File: src/rtl/fetch_stall_responder_pkg.sv
// Shared pipeline definitions for the fetch stage.
// Holds reset/bubble constants, fetch-state encodings and the word-alignment helper.
package fetch_stall_responder_pkg;

   localparam logic [31:0] RESET_PC_DEF      = 32'h0000_3000;
   localparam logic [31:0] NOP_INSTR_DEF     = 32'h0000_0000;
   localparam int          STALL_TIMEOUT_DEF = 8;
   localparam int          CNT_W_DEF         = 16;

   typedef enum logic [1:0] {
      FS_RUN     = 2'd0,
      FS_STALL   = 2'd1,
      FS_FLUSH   = 2'd2,
      FS_ILLEGAL = 2'd3
   } fetch_state_e;

   // Instruction fetches are word aligned, so the low two address bits are dropped.
   function automatic logic [31:0] align_word(input logic [31:0] addr);
      return {addr[31:2], 2'b00};
   endfunction

endpackage

File: src/rtl/fetch_stall_responder_sat_counter.sv
// Saturating event counter: increments on inc_i and sticks at all-ones.
module fetch_stall_responder_sat_counter
   import fetch_stall_responder_pkg::*;
#(
   parameter int CNT_W = CNT_W_DEF
) (
   input  logic             clk,
   input  logic             rst,
   input  logic             inc_i,
   output logic [CNT_W-1:0] count_o
);

   logic [CNT_W-1:0] count_q;
   logic [CNT_W-1:0] count_d;

   always_comb begin
      count_d = count_q;
      if (inc_i && (count_q != {CNT_W{1'b1}})) begin
         count_d = count_q + CNT_W'(1);
      end else begin
         count_d = count_q;
      end
   end

   always_ff @(posedge clk or posedge rst) begin
      if (rst) begin
         count_q <= {CNT_W{1'b0}};
      end else begin
         count_q <= count_d;
      end
   end

   assign count_o = count_q;

endmodule

File: src/rtl/fetch_stall_responder.sv
// Fetch-stage owner of the PC and IF/ID register; turns stall and redirect
// requests into held PCs, NOP bubbles and target loads.
module fetch_stall_responder
   import fetch_stall_responder_pkg::*;
#(
   parameter logic [31:0] RESET_PC      = RESET_PC_DEF,
   parameter logic [31:0] NOP_INSTR     = NOP_INSTR_DEF,
   parameter int          STALL_TIMEOUT = STALL_TIMEOUT_DEF,
   parameter int          CNT_W         = CNT_W_DEF
) (
   input  logic             clk,
   input  logic             rst,
   input  logic             stall_in_i,
   input  logic             redirect_valid_i,
   input  logic [31:0]      redirect_pc_i,
   output logic [31:0]      imem_addr_o,
   input  logic [31:0]      imem_rdata_i,
   output logic [31:0]      ifid_instr_o,
   output logic [31:0]      ifid_pc4_o,
   output logic             ifid_valid_o,
   output logic [1:0]       fetch_state_o,
   output logic             stall_timeout_o,
   output logic [CNT_W-1:0] bubble_cnt_o,
   output logic [CNT_W-1:0] flush_cnt_o
);

   localparam int             RUN_W     = $clog2(STALL_TIMEOUT + 1);
   localparam logic [RUN_W-1:0] RUN_LIMIT = RUN_W'(STALL_TIMEOUT);

   logic [31:0]      pc_q,         pc_d;
   logic [31:0]      ifid_instr_q, ifid_instr_d;
   logic [31:0]      ifid_pc4_q,   ifid_pc4_d;
   logic             ifid_valid_q, ifid_valid_d;
   fetch_state_e     state_q,      state_d;
   logic [RUN_W-1:0] run_q,        run_d;
   logic             timeout_q,    timeout_d;
   logic             bubble_inc_s;
   logic             flush_inc_s;

   // Redirect beats stall beats normal fetch; every branch sets the state,
   // so the unused encoding falls back into the table on the next edge.
   always_comb begin
      pc_d         = pc_q;
      ifid_instr_d = ifid_instr_q;
      ifid_pc4_d   = ifid_pc4_q;
      ifid_valid_d = ifid_valid_q;
      state_d      = state_q;
      run_d        = run_q;
      bubble_inc_s = 1'b0;
      flush_inc_s  = 1'b0;
      if (redirect_valid_i) begin
         pc_d         = align_word(redirect_pc_i);
         ifid_instr_d = NOP_INSTR;
         ifid_pc4_d   = 32'h0000_0000;
         ifid_valid_d = 1'b0;
         state_d      = FS_FLUSH;
         flush_inc_s  = 1'b1;
         run_d        = {RUN_W{1'b0}};
      end else if (stall_in_i) begin
         ifid_instr_d = NOP_INSTR;
         ifid_pc4_d   = 32'h0000_0000;
         ifid_valid_d = 1'b0;
         state_d      = FS_STALL;
         bubble_inc_s = 1'b1;
         if (run_q != RUN_LIMIT) begin
            run_d = run_q + RUN_W'(1);
         end else begin
            run_d = run_q;
         end
      end else begin
         pc_d         = pc_q + 32'd4;
         ifid_instr_d = imem_rdata_i;
         ifid_pc4_d   = pc_q + 32'd4;
         ifid_valid_d = 1'b1;
         state_d      = FS_RUN;
         run_d        = {RUN_W{1'b0}};
      end
      timeout_d = timeout_q | (run_d == RUN_LIMIT);
   end

   always_ff @(posedge clk or posedge rst) begin
      if (rst) begin
         pc_q         <= RESET_PC;
         ifid_instr_q <= NOP_INSTR;
         ifid_pc4_q   <= 32'h0000_0000;
         ifid_valid_q <= 1'b0;
         state_q      <= FS_RUN;
         run_q        <= {RUN_W{1'b0}};
         timeout_q    <= 1'b0;
      end else begin
         pc_q         <= pc_d;
         ifid_instr_q <= ifid_instr_d;
         ifid_pc4_q   <= ifid_pc4_d;
         ifid_valid_q <= ifid_valid_d;
         state_q      <= state_d;
         run_q        <= run_d;
         timeout_q    <= timeout_d;
      end
   end

   fetch_stall_responder_sat_counter #(.CNT_W(CNT_W)) u_bubble_cnt (
      .clk     (clk),
      .rst     (rst),
      .inc_i   (bubble_inc_s),
      .count_o (bubble_cnt_o)
   );

   fetch_stall_responder_sat_counter #(.CNT_W(CNT_W)) u_flush_cnt (
      .clk     (clk),
      .rst     (rst),
      .inc_i   (flush_inc_s),
      .count_o (flush_cnt_o)
   );

   assign imem_addr_o     = pc_q;
   assign ifid_instr_o    = ifid_instr_q;
   assign ifid_pc4_o      = ifid_pc4_q;
   assign ifid_valid_o    = ifid_valid_q;
   assign fetch_state_o   = state_q;
   assign stall_timeout_o = timeout_q;

endmodule
File: config.mk
export PLATFORM = asap7
export DESIGN_NAME = fetch_stall_responder
export DESIGN_NICKNAME = d
export VERILOG_FILES = /design/src/rtl/fetch_stall_responder_pkg.sv /design/src/rtl/fetch_stall_responder_sat_counter.sv /design/src/rtl/fetch_stall_responder.sv
export SDC_FILE = /design/constraint.sdc
export NUM_CORES = 1
export LEC_CHECK = 0
export BUFFER_PORTS_ARGS = -buffer_cell BUFx3_ASAP7_75t_R
export CAP_MARGIN = 10
export CORE_ASPECT_RATIO = 1.4
export CORE_UTILIZATION = 29
export CORNER = BC
export DETAILED_ROUTE_END_ITERATION = 10
export SYNTH_ARGS = -nofsm -noshare
export SYNTH_HDL_FRONTEND = slang
export SYNTH_HIERARCHICAL = 1
export SYNTH_MINIMUM_KEEP_SIZE = 0
export SYNTH_SLANG_ARGS = --single-unit
File: constraint.sdc
# times in ps, capacitances in fF
create_clock -name clk -period 530 [get_ports clk]
set_input_delay 79.5 -clock clk [delete_from_list [all_inputs] [get_ports clk]]
set_output_delay 79.5 -clock clk [all_outputs]
set_load 10 [all_outputs]
==> results.txt, run 1 <==
The run finished with clean final reports. The commonest register cell after synthesis is DFFASRHQNx1_ASAP7_75t_R. The routing usage on M3 came out at 0.1340. The final max-slew violation count came out at 0. By count the netlist is led by INVx1_ASAP7_75t_R (142), DFFASRHQNx1_ASAP7_75t_R (132), AND2x2_ASAP7_75t_R (61). The most numerous cell in the Yosys netlist is INVx1_ASAP7_75t_R. Summed over all instances, the cell type with the most area after synthesis is DFFASRHQNx1_ASAP7_75t_R. The total die area came out at 413.3 um^2. The placed standard-cell area came out at 121.9 um^2. The final standard cell area without fillers is 129.2 um^2. The highest achievable clock rate is 3074 MHz. The final setup TNS is 0 ps.

The initial utilization of the core area, before any placement, comes to 0.2950. The TritonCTS clock tree is done. The number of gates resized after cts is 0. The area share of the largest cell type after synthesis is 0.5149. For this run, design rule violations remaining after detail routing come to 0. In the post-synthesis netlist, the biggest area contributors are DFFASRHQNx1_ASAP7_75t_R (51%), INVx1_ASAP7_75t_R (6.4%), AND2x2_ASAP7_75t_R (5.5%). Counting cells, the worst reg-to-reg path comes to 5. Dividing the detail-routed via count by the number of cells gives 5.901.

The count of cell types in the netlist is 35. Setup repair after global routing left no endpoint under its margin. Dividing the final minimum period by the clock period gives 0.6139. Of the total power, the clock network draws 0.386.

Dividing the detail-routed wire length by the instance count gives 2.003 um. In this run the power density over the cells is 10950 nW/um^2. The worst slew margin relative to its limit is 0.3953. Of the cells placed in the final design, the portion with a size suffix greater than 1 is 0.3990. The number of buffers added to fix hold violations after cts is 0. The critical path goes through OR5x1, OR5x1, OR4x2, OR5x1, OA211x2. The weighted congestion reported at the end of routability-driven placement is 0.5321. The number of DRC markers in iteration 0 came out at 81. The biggest cell delay along the critical path came out at 69 ps. The detailed-route via count came out at 6745. The die height is 23.66 um.

Summed over all nets, the half-perimeter wirelength after detailed placement is 1703 um. The total standard cell area after synthesis is 97.18 um^2. The width of the die is 17.47 um.

The launch instance of the worst min-delay path is imem_rdata_i[22]. The global-route M4 utilization is 0.04047. The worst setup path is launched from a register.

The net switching power is 0.0005245 W. The portion of the post-synthesis area used by sequential elements came out at 0.5149. The global-route M2 utilization is 0.1362. The endpoint arrival time on the critical path came out at 378 ps. The endpoint of the most critical register-to-register path is imem_addr_o[31]. The maximum count of clock buffers along a single path is 2. VDD sags by at most 3.211 mV. The total clock buffers created by CTS came out at 17. The clock transition time at the flip-flop clock pins of the worst setup and hold paths came out at 10 ps. The clock net sink count came out at 132.

The final routed wirelength across all metal layers came out at 2290 um. The number of hold-slack violations in the final timing report came to 0. Data on the critical path is required at its endpoint by 582 ps. The first detailed-routing pass ran for 4 iterations. The startpoint of the worst-slack reg-to-reg timing path is imem_addr_o[2]. The clock latency on the worst-skew pair is 60 ps. The worst hold slack across all endpoints is 30.79 ps. The internal power summed over all cells came out at 0.0008912 W. The total congestion overflow is 0. The final-report setup violation count is 0.

Of the total power, registers draw 0.282. The cell at the slowest stage of the critical path is OR4x2_ASAP7_75t_R. The fraction of registers with async set/reset is 1.000. The min-delay analysis places its worst path in the category in -> reg. The share of total power dissipated in combinational logic is 0.332. The placeable core area came out at 329.4 um^2.

The count of inserted antenna diode cells came out at 0. The number of I/O port buffers is 193. The global-route total usage across every layer is 0.06788.

Buffers added to address setup during post-CTS repair amount to 0. The net count reported at finish came out at 1040. The slack of the worst reg-to-reg path came out at 205 ps.

Across the run, the number of max-cap violations was 0. The post-detailed-route count of antenna-violating nets is 0. Row generation in the floorplan step produced 79 rows. The count of mapped cells out of synthesis came out at 661. For hold timing, the worst endpoint is ifid_instr_o[22].

The mean instance size in the synthesized netlist is 0.1470 um^2. The I/O pin total is 200. Synthesis inferred 132 register bits. The via count of the first global-routing pass came out at 6395.

The first-pass GRT wire length is 3474 um. The pin count of the biggest net entering global routing came out at 67. Along the worst path, the maximum fanout reaches 24. The worst hold path cell count came out at 2. The analysis attributes to cell leakage a power of 65.46 nW. In this run the most used layer during global routing was M2. CTS built an H-tree with a depth of 4. The actual transition at the worst max-transition pin is 193.5 ps.

The area overhead of the layout relative to synthesis came out at 32.99%. The worst path in the final design needs a cycle of 325.4 ps, including I/O delays and setup. The worst setup path is of the reg -> reg kind. The share of total power consumed by net switching is 0.3705.

Among the stages of the critical path, the cell type that occurs most often is OR5x1_ASAP7_75t_R. The root buffer cell is BUFx8_ASAP7_75t_R. The number of warnings printed during yosys synthesis is 34. The worst setup skew after layout came out at 5.164 ps.

The critical path capture point type is a register.
==> worst max-delay path: cells and delay by family, from the launching register on <==
kind | cells | cell delay (ps)
AOI/OAI and AO/OA | 1 | 28
DFF | 1 | 58
and+or+nand+nor | 4 | 227
==> flip-flops by register name, summed over array words and instances, names as in the netlist <==
register	count
stall_timeout_o	1
run_q	4
ifid_pc4_o	30
u_bubble_cnt/count_o	16
fetch_state_o	2
ifid_valid_o	1
u_flush_cnt/count_o	16
ifid_instr_o	32
imem_addr_o	30
==> cells by family (layout without fill, tap and decap cells) <==
| group | after synthesis | in the layout | share of synthesized area |
|---|---|---|---|
| AO/OA/AOI/OAI | 93 | 93 | 0.1158 |
| other | 4 | 136 | 0.001800 |
| XOR/XNOR | 39 | 39 | 0.06542 |
| AND/OR/NAND/NOR | 215 | 215 | 0.2083 |
| buffers and inverters | 178 | 370 | 0.09377 |
| flip-flops | 132 | 132 | 0.5149 |
==> routing by layer <==
layer	vias up	routed length (um)
M7	-	0
M6	0	0
M5	0	91
M4	81	282
M3	356	1097
M2	3710	818
M1	2598	-
==> per-stage QoR <==
stage	utilization	instances	power (W)	worst slack (ps)
after floorplan	-	793	0.0007655	187.9
after global placement	0.3701	1111	0.0008739	206.3
after detailed placement	0.3701	1111	0.0008754	205.1
after CTS	0.3923	1143	0.001430	201.1
after global routing	0.3923	1143	0.001459	194.8
final	0.3923	1143	0.001416	204.6
==> placed cells by master, fill, tap and decap left out, types with 16 or more instances in the layout <==
cell type and n:
OR4x1_ASAP7_75t_R 24, INVx1_ASAP7_75t_R 141, DFFASRHQNx1_ASAP7_75t_R 132, OAI21x1_ASAP7_75t_R 22
OA211x2_ASAP7_75t_R 20, AND2x2_ASAP7_75t_R 61, OR5x1_ASAP7_75t_R 17, OR3x1_ASAP7_75t_R 25
AND3x1_ASAP7_75t_R 27, XNOR2x2_ASAP7_75t_R 28, OR2x2_ASAP7_75t_R 17, TIEHIx1_ASAP7_75t_R 132
AO21x1_ASAP7_75t_R 18, BUFx16f_ASAP7_75t_R 16, BUFx3_ASAP7_75t_R 194, NOR2x1_ASAP7_75t_R 16
==> layout make-up <==
cell class | count | area [um^2]
multi-input cells | 347 | 37.85
repair buffers | 196 | 17.26
inverters | 142 | 6.226
clock inverters | 5 | 0.4228
flip-flops and latches | 132 | 50.04
clock buffers | 27 | 6.882
tie cells | 136 | 5.949
well taps | 158 | 4.607
fillers | 1646 | 200.2
==> worst max-delay path by stage <==
stage,slack (ps),endpoint,start
2_1_floorplan,188,imem_addr_o[12],rst
3_3_place_gp,206,imem_addr_o[31],imem_addr_o[2]
3_5_place_dp,205,imem_addr_o[31],imem_addr_o[2]
4_1_cts,201,imem_addr_o[31],imem_addr_o[2]
5_1_grt,195,imem_addr_o[31],imem_addr_o[2]
6_report,205,imem_addr_o[31],imem_addr_o[2]
==> power groups by stage <==
stage | clock network [W] | logic (W) | registers [W]
6_report | 0.000547 | 0.000470 | 0.000399
3_5_place_dp | 0 | 0.000473 | 0.000403
5_1_grt | 0.000570 | 0.000486 | 0.000403
2_1_floorplan | 0 | 0.000374 | 0.000391
3_3_place_gp | 0 | 0.000471 | 0.000403
4_1_cts | 0.000557 | 0.000473 | 0.000399
(Power assumes the default switching activity.)
==> inputs of run 2 (changes only) <==
==> constraint.sdc (replaced) <==
# times in ps, capacitances in fF
create_clock -name clk -period 304 [get_ports clk]
set_input_delay 45.6 -clock clk [delete_from_list [all_inputs] [get_ports clk]]
set_output_delay 45.6 -clock clk [all_outputs]
set_load 10 [all_outputs]
==> results.txt, run 2 (synthesis results as in run 1) <==
The count of buffering cells on the critical path with inverters included is 1. The signal on the critical path passes through OR5x1, OR5x1, BUFx3, OR5x1, OR4x1, OA211x2. For this run, the detailed router's first-pass iteration total came to 4.

For the finished layout, the period the worst path requires is 277.4 ps. The depth of the worst register-to-register path came out at 6. The power per cell area came out at 18490 nW/um^2. No sink is reached through more buffers than the 2 on the longest clock path. The slack of the worst reg-to-reg path is 27 ps.

The endpoint arrival time on the critical path came out at 330 ps. The global-route total usage across every layer is 0.06835. The maximum resistive drop on vdd is 5.820 mV. In this run the worst path has a maximum fanout of 9. The worst register-to-register path ends at imem_addr_o[19].

The number of flip-flops in the largest register is 32. The total clock buffers created by CTS is 17. From synthesis to final layout, the design area changed by 37.54%.

The biggest cell delay along the critical path is 56 ps. The weighted congestion reported at the end of routability-driven placement is 0.5560. The final setup TNS came out at 0 ps.

The kind of cell with the highest combined delay along the critical path is simple AND/OR/NAND/NOR gates. The placeable core area is 329.4 um^2. For this design, the slowest cell found on the critical path is OR5x1_ASAP7_75t_R. The fraction of layout cells with a size suffix above 1 came out at 0.4319. The multi-input combinational cells in the finished layout cover a total of 37.85 um^2. The critical path starts at imem_addr_o[6]. The number of rows in the core area is 79. The pin count of the biggest net entering global routing came out at 70. The I/O pin total is 200. The post-route core utilization is 0.4057.

The cell that appears most often on the critical path is OR5x1_ASAP7_75t_R. The number of stages on the worst setup path came out at 6. Summed over all layers, the routed wires come to 2323 um.

For this block, the via count after detailed routing is 7166. The static leakage came out at 68.47 nW. The width of the die came out at 17.47 um. In the final routing, the length of wire on M2 measures 847 um. Setup repair after global routing left no endpoint under its margin. The residual DRC count is 0. For this run, the top clock speed supported by timing is 3605 MHz. The worst setup skew after layout came out at 5.073 ps. The storage element area is 50.04 um^2.

The number of I/O port buffers came out at 193. In the finished design, the share of the clock period the worst path needs comes to 0.9124. The count of maximum capacitance violations is 0. The number of hold-slack violations in the final timing report was 0.

The top cell types in the final layout, fill and taps aside, are BUFx3_ASAP7_75t_R (211), INVx1_ASAP7_75t_R (141), DFFASRHQNx1_ASAP7_75t_R (132), TIEHIx1_ASAP7_75t_R (132), AND2x2_ASAP7_75t_R (61). The library cell used most frequently in the layout, excluding fill and tap cells, is BUFx3_ASAP7_75t_R. The required time at the endpoint of the critical path is 356 ps. The worst slew margin relative to its limit came out at 0.6668.

The total M4 wirelength after detailed routing is 249 um. The most critical setup path has its endpoint at imem_addr_o[19]. The first-pass GRT wire length came out at 3555 um.

The count of inserted antenna diode cells is 0. The starting density of the core came out at 0.2950. Once detail routing completed, the nets flagged for antenna violations numbered 0. The detail-routed net length per standard cell came out at 1.936 um.

The final max-slew violation count came out at 0. STA classifies the critical path endpoint as a register. The total congestion overflow came out at 0.

The startpoint identified for the worst register-to-register timing path is imem_addr_o[6]. The final-report setup violation count came out at 0. The path class of the tightest hold or removal check is in -> reg. The first routing iteration left 111 violations. The die height came out at 23.66 um.

The clock transition time at the flip-flop clock pins of the worst setup and hold paths is 11 ps. TritonCTS built the clock tree. The total M3 wirelength after detailed routing is 1141 um. The net count reported at finish came out at 1097. The clock latency on the worst-skew pair came out at 60 ps. The run finished with clean final reports. The worst setup path is launched from a register.

Once detailed placement completed, the half-perimeter wirelength came to 1709 um. At the pin with the least slew margin, the transition time is 106.6 ps. The via density per instance is 5.972. The via count of the first global-routing pass came to 6822. The clock tree synthesis step divided the H-tree into 4 levels. The number of gates resized after cts came out at 0. The number of filler cells placed in the layout is 1595. Counting every sink on the clock net gives 132. The cell sitting at the root of the clock tree is a BUFx8_ASAP7_75t_R. The critical path start-end classification is reg -> reg. The total die area came out at 413.3 um^2.
[run 2: cell count changes in the layout (fill, tap and decap cells not counted)]
cell                      before  now
BUFx12_ASAP7_75t_R             4    3
BUFx2_ASAP7_75t_R              4   40
BUFx3_ASAP7_75t_R            194  211
BUFx8_ASAP7_75t_R              3    1
CKINVDCx5p33_ASAP7_75t_R       0    1
INVx3_ASAP7_75t_R              2    3
INVx4_ASAP7_75t_R              2    3
INVx5_ASAP7_75t_R              1    5
[run 2: power breakdown]
group,internal [W],switching [W]
clock network,0.000593,0.000343
registers,0.000598,0.0000897
logic,0.000325,0.000522
[run 2: stage by stage]
| stage | power (W) | worst slack [ps] | instance area [um^2] | instances | hold slack [ps] |
|---|---|---|---|---|---|
| after CTS | 0.002492 | 23.82 | 133.4 | 1197 | 0.4848 |
| final | 0.002471 | 26.62 | 133.7 | 1200 | 3.285 |
| after global routing | 0.002545 | 17.19 | 133.7 | 1200 | 0.6368 |
| after detailed placement | 0.001535 | 27.82 | 123.4 | 1128 | 39.19 |
| after floorplan | 0.001334 | 46.48 | 103.0 | 793 | 35.63 |
| after global placement | 0.001532 | 29.83 | 123.4 | 1128 | 39.71 |
[run 2: area by class of cell]
class	count	share of cell area
clock buffer	20	0.04494
clock inverter	12	0.009818
inverter	142	0.04658
multi-input combinational	347	0.2832
sequential	132	0.3744
tap	158	0.03447
tie	136	0.04451
timing repair buffer	253	0.1621
[run 2: how the worst min path moves through the flow]
stage	start	end	cells after the start
after floorplan	redirect_valid_i	fetch_state_o[1]	0
after global placement	u_bubble_cnt/count_o[15]	u_bubble_cnt/count_o[15]	1
after detailed placement	u_flush_cnt/count_o[15]	u_flush_cnt/count_o[15]	1
after CTS	redirect_pc_i[6]	imem_addr_o[6]	2
after global routing	redirect_pc_i[11]	imem_addr_o[11]	2
final	redirect_valid_i	fetch_state_o[1]	2
[run 2: per-layer routing]
layer  global-route usage  part of all wire
M7                      0                 0
M6                      0                 0
M5                0.02204             0.037
M4                0.03237              0.11
M3                 0.1391              0.49
M2                 0.1420              0.36
[run 2: repair_timing]
action,4_1_cts,5_1_grt
hold endpoints to repair,37,3
hold buffers,37,3
setup buffers,0,0
==> inputs of run 3 (changes only) <==
--- a/config.mk
+++ b/config.mk
@@ -7,12 +7,13 @@
 export LEC_CHECK = 0
 export BUFFER_PORTS_ARGS = -buffer_cell BUFx3_ASAP7_75t_R
 export CAP_MARGIN = 10
+export CELL_PAD_IN_SITES_DETAIL_PLACEMENT = 1
+export CELL_PAD_IN_SITES_GLOBAL_PLACEMENT = 1
 export CORE_ASPECT_RATIO = 1.4
 export CORE_UTILIZATION = 29
 export CORNER = BC
 export DETAILED_ROUTE_END_ITERATION = 10
+export PLACE_DENSITY_LB_ADDON = 0.1
 export SYNTH_ARGS = -nofsm -noshare
 export SYNTH_HDL_FRONTEND = slang
-export SYNTH_HIERARCHICAL = 1
-export SYNTH_MINIMUM_KEEP_SIZE = 0
 export SYNTH_SLANG_ARGS = --single-unit
==> results.txt, run 3 <==
The run finished with clean final reports. After global routing the overflow that remains totals 0. Counting distinct cell types in the post-synthesis netlist gives 31. The fraction of registers with async set/reset came out at 1.000. The number of filler cells placed in the layout is 1968. The worst setup slack after layout is 43.02 ps. Clock latency on the worst-skew pair, taken at its later pin, is 63 ps. Synthesis produced a netlist whose cell count is 622. The multi-input gate area in the final layout is 34.38 um^2. The fraction of layout cells with a size suffix above 1 came out at 0.4111. The number of DRC markers in iteration 0 is 96. The area overhead of the layout relative to synthesis came out at 38.09%. In this run the worst path has a maximum fanout of 9. The first-pass GRT wire length came out at 3677 um. The root buffer cell is BUFx4_ASAP7_75t_R. The worst setup path is captured at a register. For this design the static power due to leakage is 64.89 nW. The total standard cell area after synthesis is 92.98 um^2. The maximum resistive drop on vdd came out at 4.266 mV. The power per cell area came out at 17270 nW/um^2. The cell taking the most area after synthesis is DFFASRHQNx1_ASAP7_75t_R. The commonest register cell after synthesis is DFFASRHQNx1_ASAP7_75t_R. The TritonCTS clock tree is done. For this run, the share of the core covered by cells in the final layout is 0.4047. The number of search-and-repair iterations in the first detailed-routing pass is 2.

The total die area came out at 397.2 um^2. The post-layout minimum cycle time came out at 261.0 ps. In this run, CTS created clock tree buffers numbering 17. The detailed router placed 6821 vias in this run. Of the synthesized area, sequential elements account for 0.5382. Setup repair after global routing left no endpoint under its margin. Sorting the synthesized cells by how often they occur yields INVx1_ASAP7_75t_R (138), DFFASRHQNx1_ASAP7_75t_R (132), AND2x2_ASAP7_75t_R (62). No sink is reached through more buffers than the 2 on the longest clock path. The weighted congestion reported at the end of routability-driven placement is 0.5346.

Clock-pin slew was measured on the worst setup and hold paths at 12 ps. The number of warnings printed during yosys synthesis came out at 1. The register with the most flip-flops in the layout has 32 of them.

In the layout the commonest cells are BUFx3_ASAP7_75t_R (205), INVx1_ASAP7_75t_R (137), DFFASRHQNx1_ASAP7_75t_R (132), TIEHIx1_ASAP7_75t_R (132), AND2x2_ASAP7_75t_R (62). The detailed placement HPWL came out at 1751 um. The total area inside the core boundary comes to 317.3 um^2. The detail-routed net length per standard cell is 2.025 um.

The final-report setup violation count came out at 0. The via count of the first global-routing pass is 6787. The worst setup path is launched from a register. The worst setup skew after layout is 3.549 ps. The number of hold-slack violations in the final timing report is 0. The worst slew margin relative to its limit came out at 0.4626. The post-detailed-route count of antenna-violating nets is 0. The most numerous cell in the Yosys netlist is INVx1_ASAP7_75t_R. The share of the clock period used by the worst path is 0.8585. In this run the core area contains 78 standard-cell rows. By startpoint and endpoint, the worst setup path is classified as reg -> reg.

The number of I/O port buffers came out at 193. The flip-flop and latch count after synthesis is 132. The net count reported at finish came out at 1067. In the post-synthesis netlist, the biggest area contributors are DFFASRHQNx1_ASAP7_75t_R (54%), INVx1_ASAP7_75t_R (6.5%), XNOR2x2_ASAP7_75t_R (5.9%). The width of the die is 17.13 um. Across all hold checks on the routed design, the worst slack comes to 4.043 ps. The final routed wirelength across all metal layers came out at 2365 um.

The initial utilization of the core area, before any placement, comes to 0.2930. The mean instance size in the synthesized netlist came out at 0.1495 um^2. The actual transition at the worst max-transition pin is 172.0 ps.

The die height came out at 23.19 um. After detailed routing, the number of remaining DRC violations is 0. The pin count of the biggest net entering global routing is 59. After routing, the total negative slack on setup checks comes to 0 ps. The final max-slew violation count came out at 0. The share of synthesized area in the top cell type comes to 0.5382. The H-tree level count is 4. The count of maximum capacitance violations is 0. The global-route total usage across every layer is 0.07470. The highest achievable clock rate is 3832 MHz. The path class of the tightest hold or removal check is in -> async. The pre-CTS setup slack is 45.34 ps. Data arrives at the worst endpoint at 309 ps.

200 I/O pins were placed. The via density per instance came out at 5.840. The count of inserted antenna diode cells came out at 0. For this design, the sink count on the clock tree is 132. The library cell used most frequently in the layout, excluding fill and tap cells, is BUFx3_ASAP7_75t_R. The required time at the endpoint of the critical path is 352 ps. The storage element area is 50.04 um^2.
[run 3: metal layers]
metal	vias to the layer above	routed length, um	GRT usage	share of wire
M4	108	145	0.02456	0.061
M6	0	0	0	0
M7	-	0	0	0
M3	304	1174	0.1530	0.50
M5	0	107	0.03044	0.045
M2	3815	938	0.1582	0.40
M1	2594	-	-	-
[run 3: area by class of cell]
type / count / area share
well taps: 156 / 0.03543
tie cells: 136 / 0.04633
inverters: 138 / 0.04724
multi-input cells: 318 / 0.2678
flip-flops and latches: 132 / 0.3897
clock buffers: 27 / 0.04020
repair buffers: 256 / 0.1703
clock inverters: 5 / 0.002953
[run 3: where the power goes]
group	switching, W	internal [W]	leakage, nW
clock network	0.000272	0.000478	5.12
registers	0.0000912	0.000597	14.6
logic	0.000479	0.000300	45.1
[run 3: path summary, 6_finish.rpt]
check	startpoint	end	slack, ps	cells after the start
hold / removal	rst	ifid_instr_o[26]	4	3
min in group clk	redirect_pc_i[28]	imem_addr_o[28]	4	3
hold reg to reg	u_flush_cnt.count_o[15]	u_flush_cnt.count_o[15]	40	1
setup / recovery	imem_addr_o[7]	ifid_pc4_o[17]	43	5
setup reg to reg	imem_addr_o[7]	ifid_pc4_o[17]	43	5
max in group asynchronous	rst	ifid_instr_o[23]	194	4
[run 3: critical path, stage by stage, from the launching register on]
cell and delay [ps]:
DFFASRHQNx1_ASAP7_75t_R 53, OR4x1_ASAP7_75t_R 37, OR4x1_ASAP7_75t_R 50, OR5x1_ASAP7_75t_R 58, XNOR2x2_ASAP7_75t_R 29, AND2x2_ASAP7_75t_R 15
[run 3: repair_timing]
action / 4_1_cts / 5_1_grt
hold endpoints to repair: 49 / 0
hold buffers: 48 / 0
setup buffers: 0 / 0
setup endpoints to repair: 0 / 0
resized for setup: 0 / 0
[run 3: through the flow]
step | power (W) | area (um^2) | cells
after floorplan | 0.001270 | 98.85 | 756
after global placement | 0.001467 | 119.4 | 1088
after detailed placement | 0.001468 | 119.4 | 1088
after CTS | 0.002238 | 128.4 | 1168
after global routing | 0.002288 | 128.4 | 1168
final | 0.002217 | 128.4 | 1168
[run 3: cells by family (layout without fill, tap and decap cells)]
logic type,count (synthesis),after routing,share of synthesized area
and+or+nand+nor,206,206,0.2081
buffers and inverters,170,426,0.09111
DFF,132,132,0.5382
AOI/OAI and AO/OA,72,72,0.09236
xor gates and xnor gates,40,40,0.06931
other,2,136,0.0009409
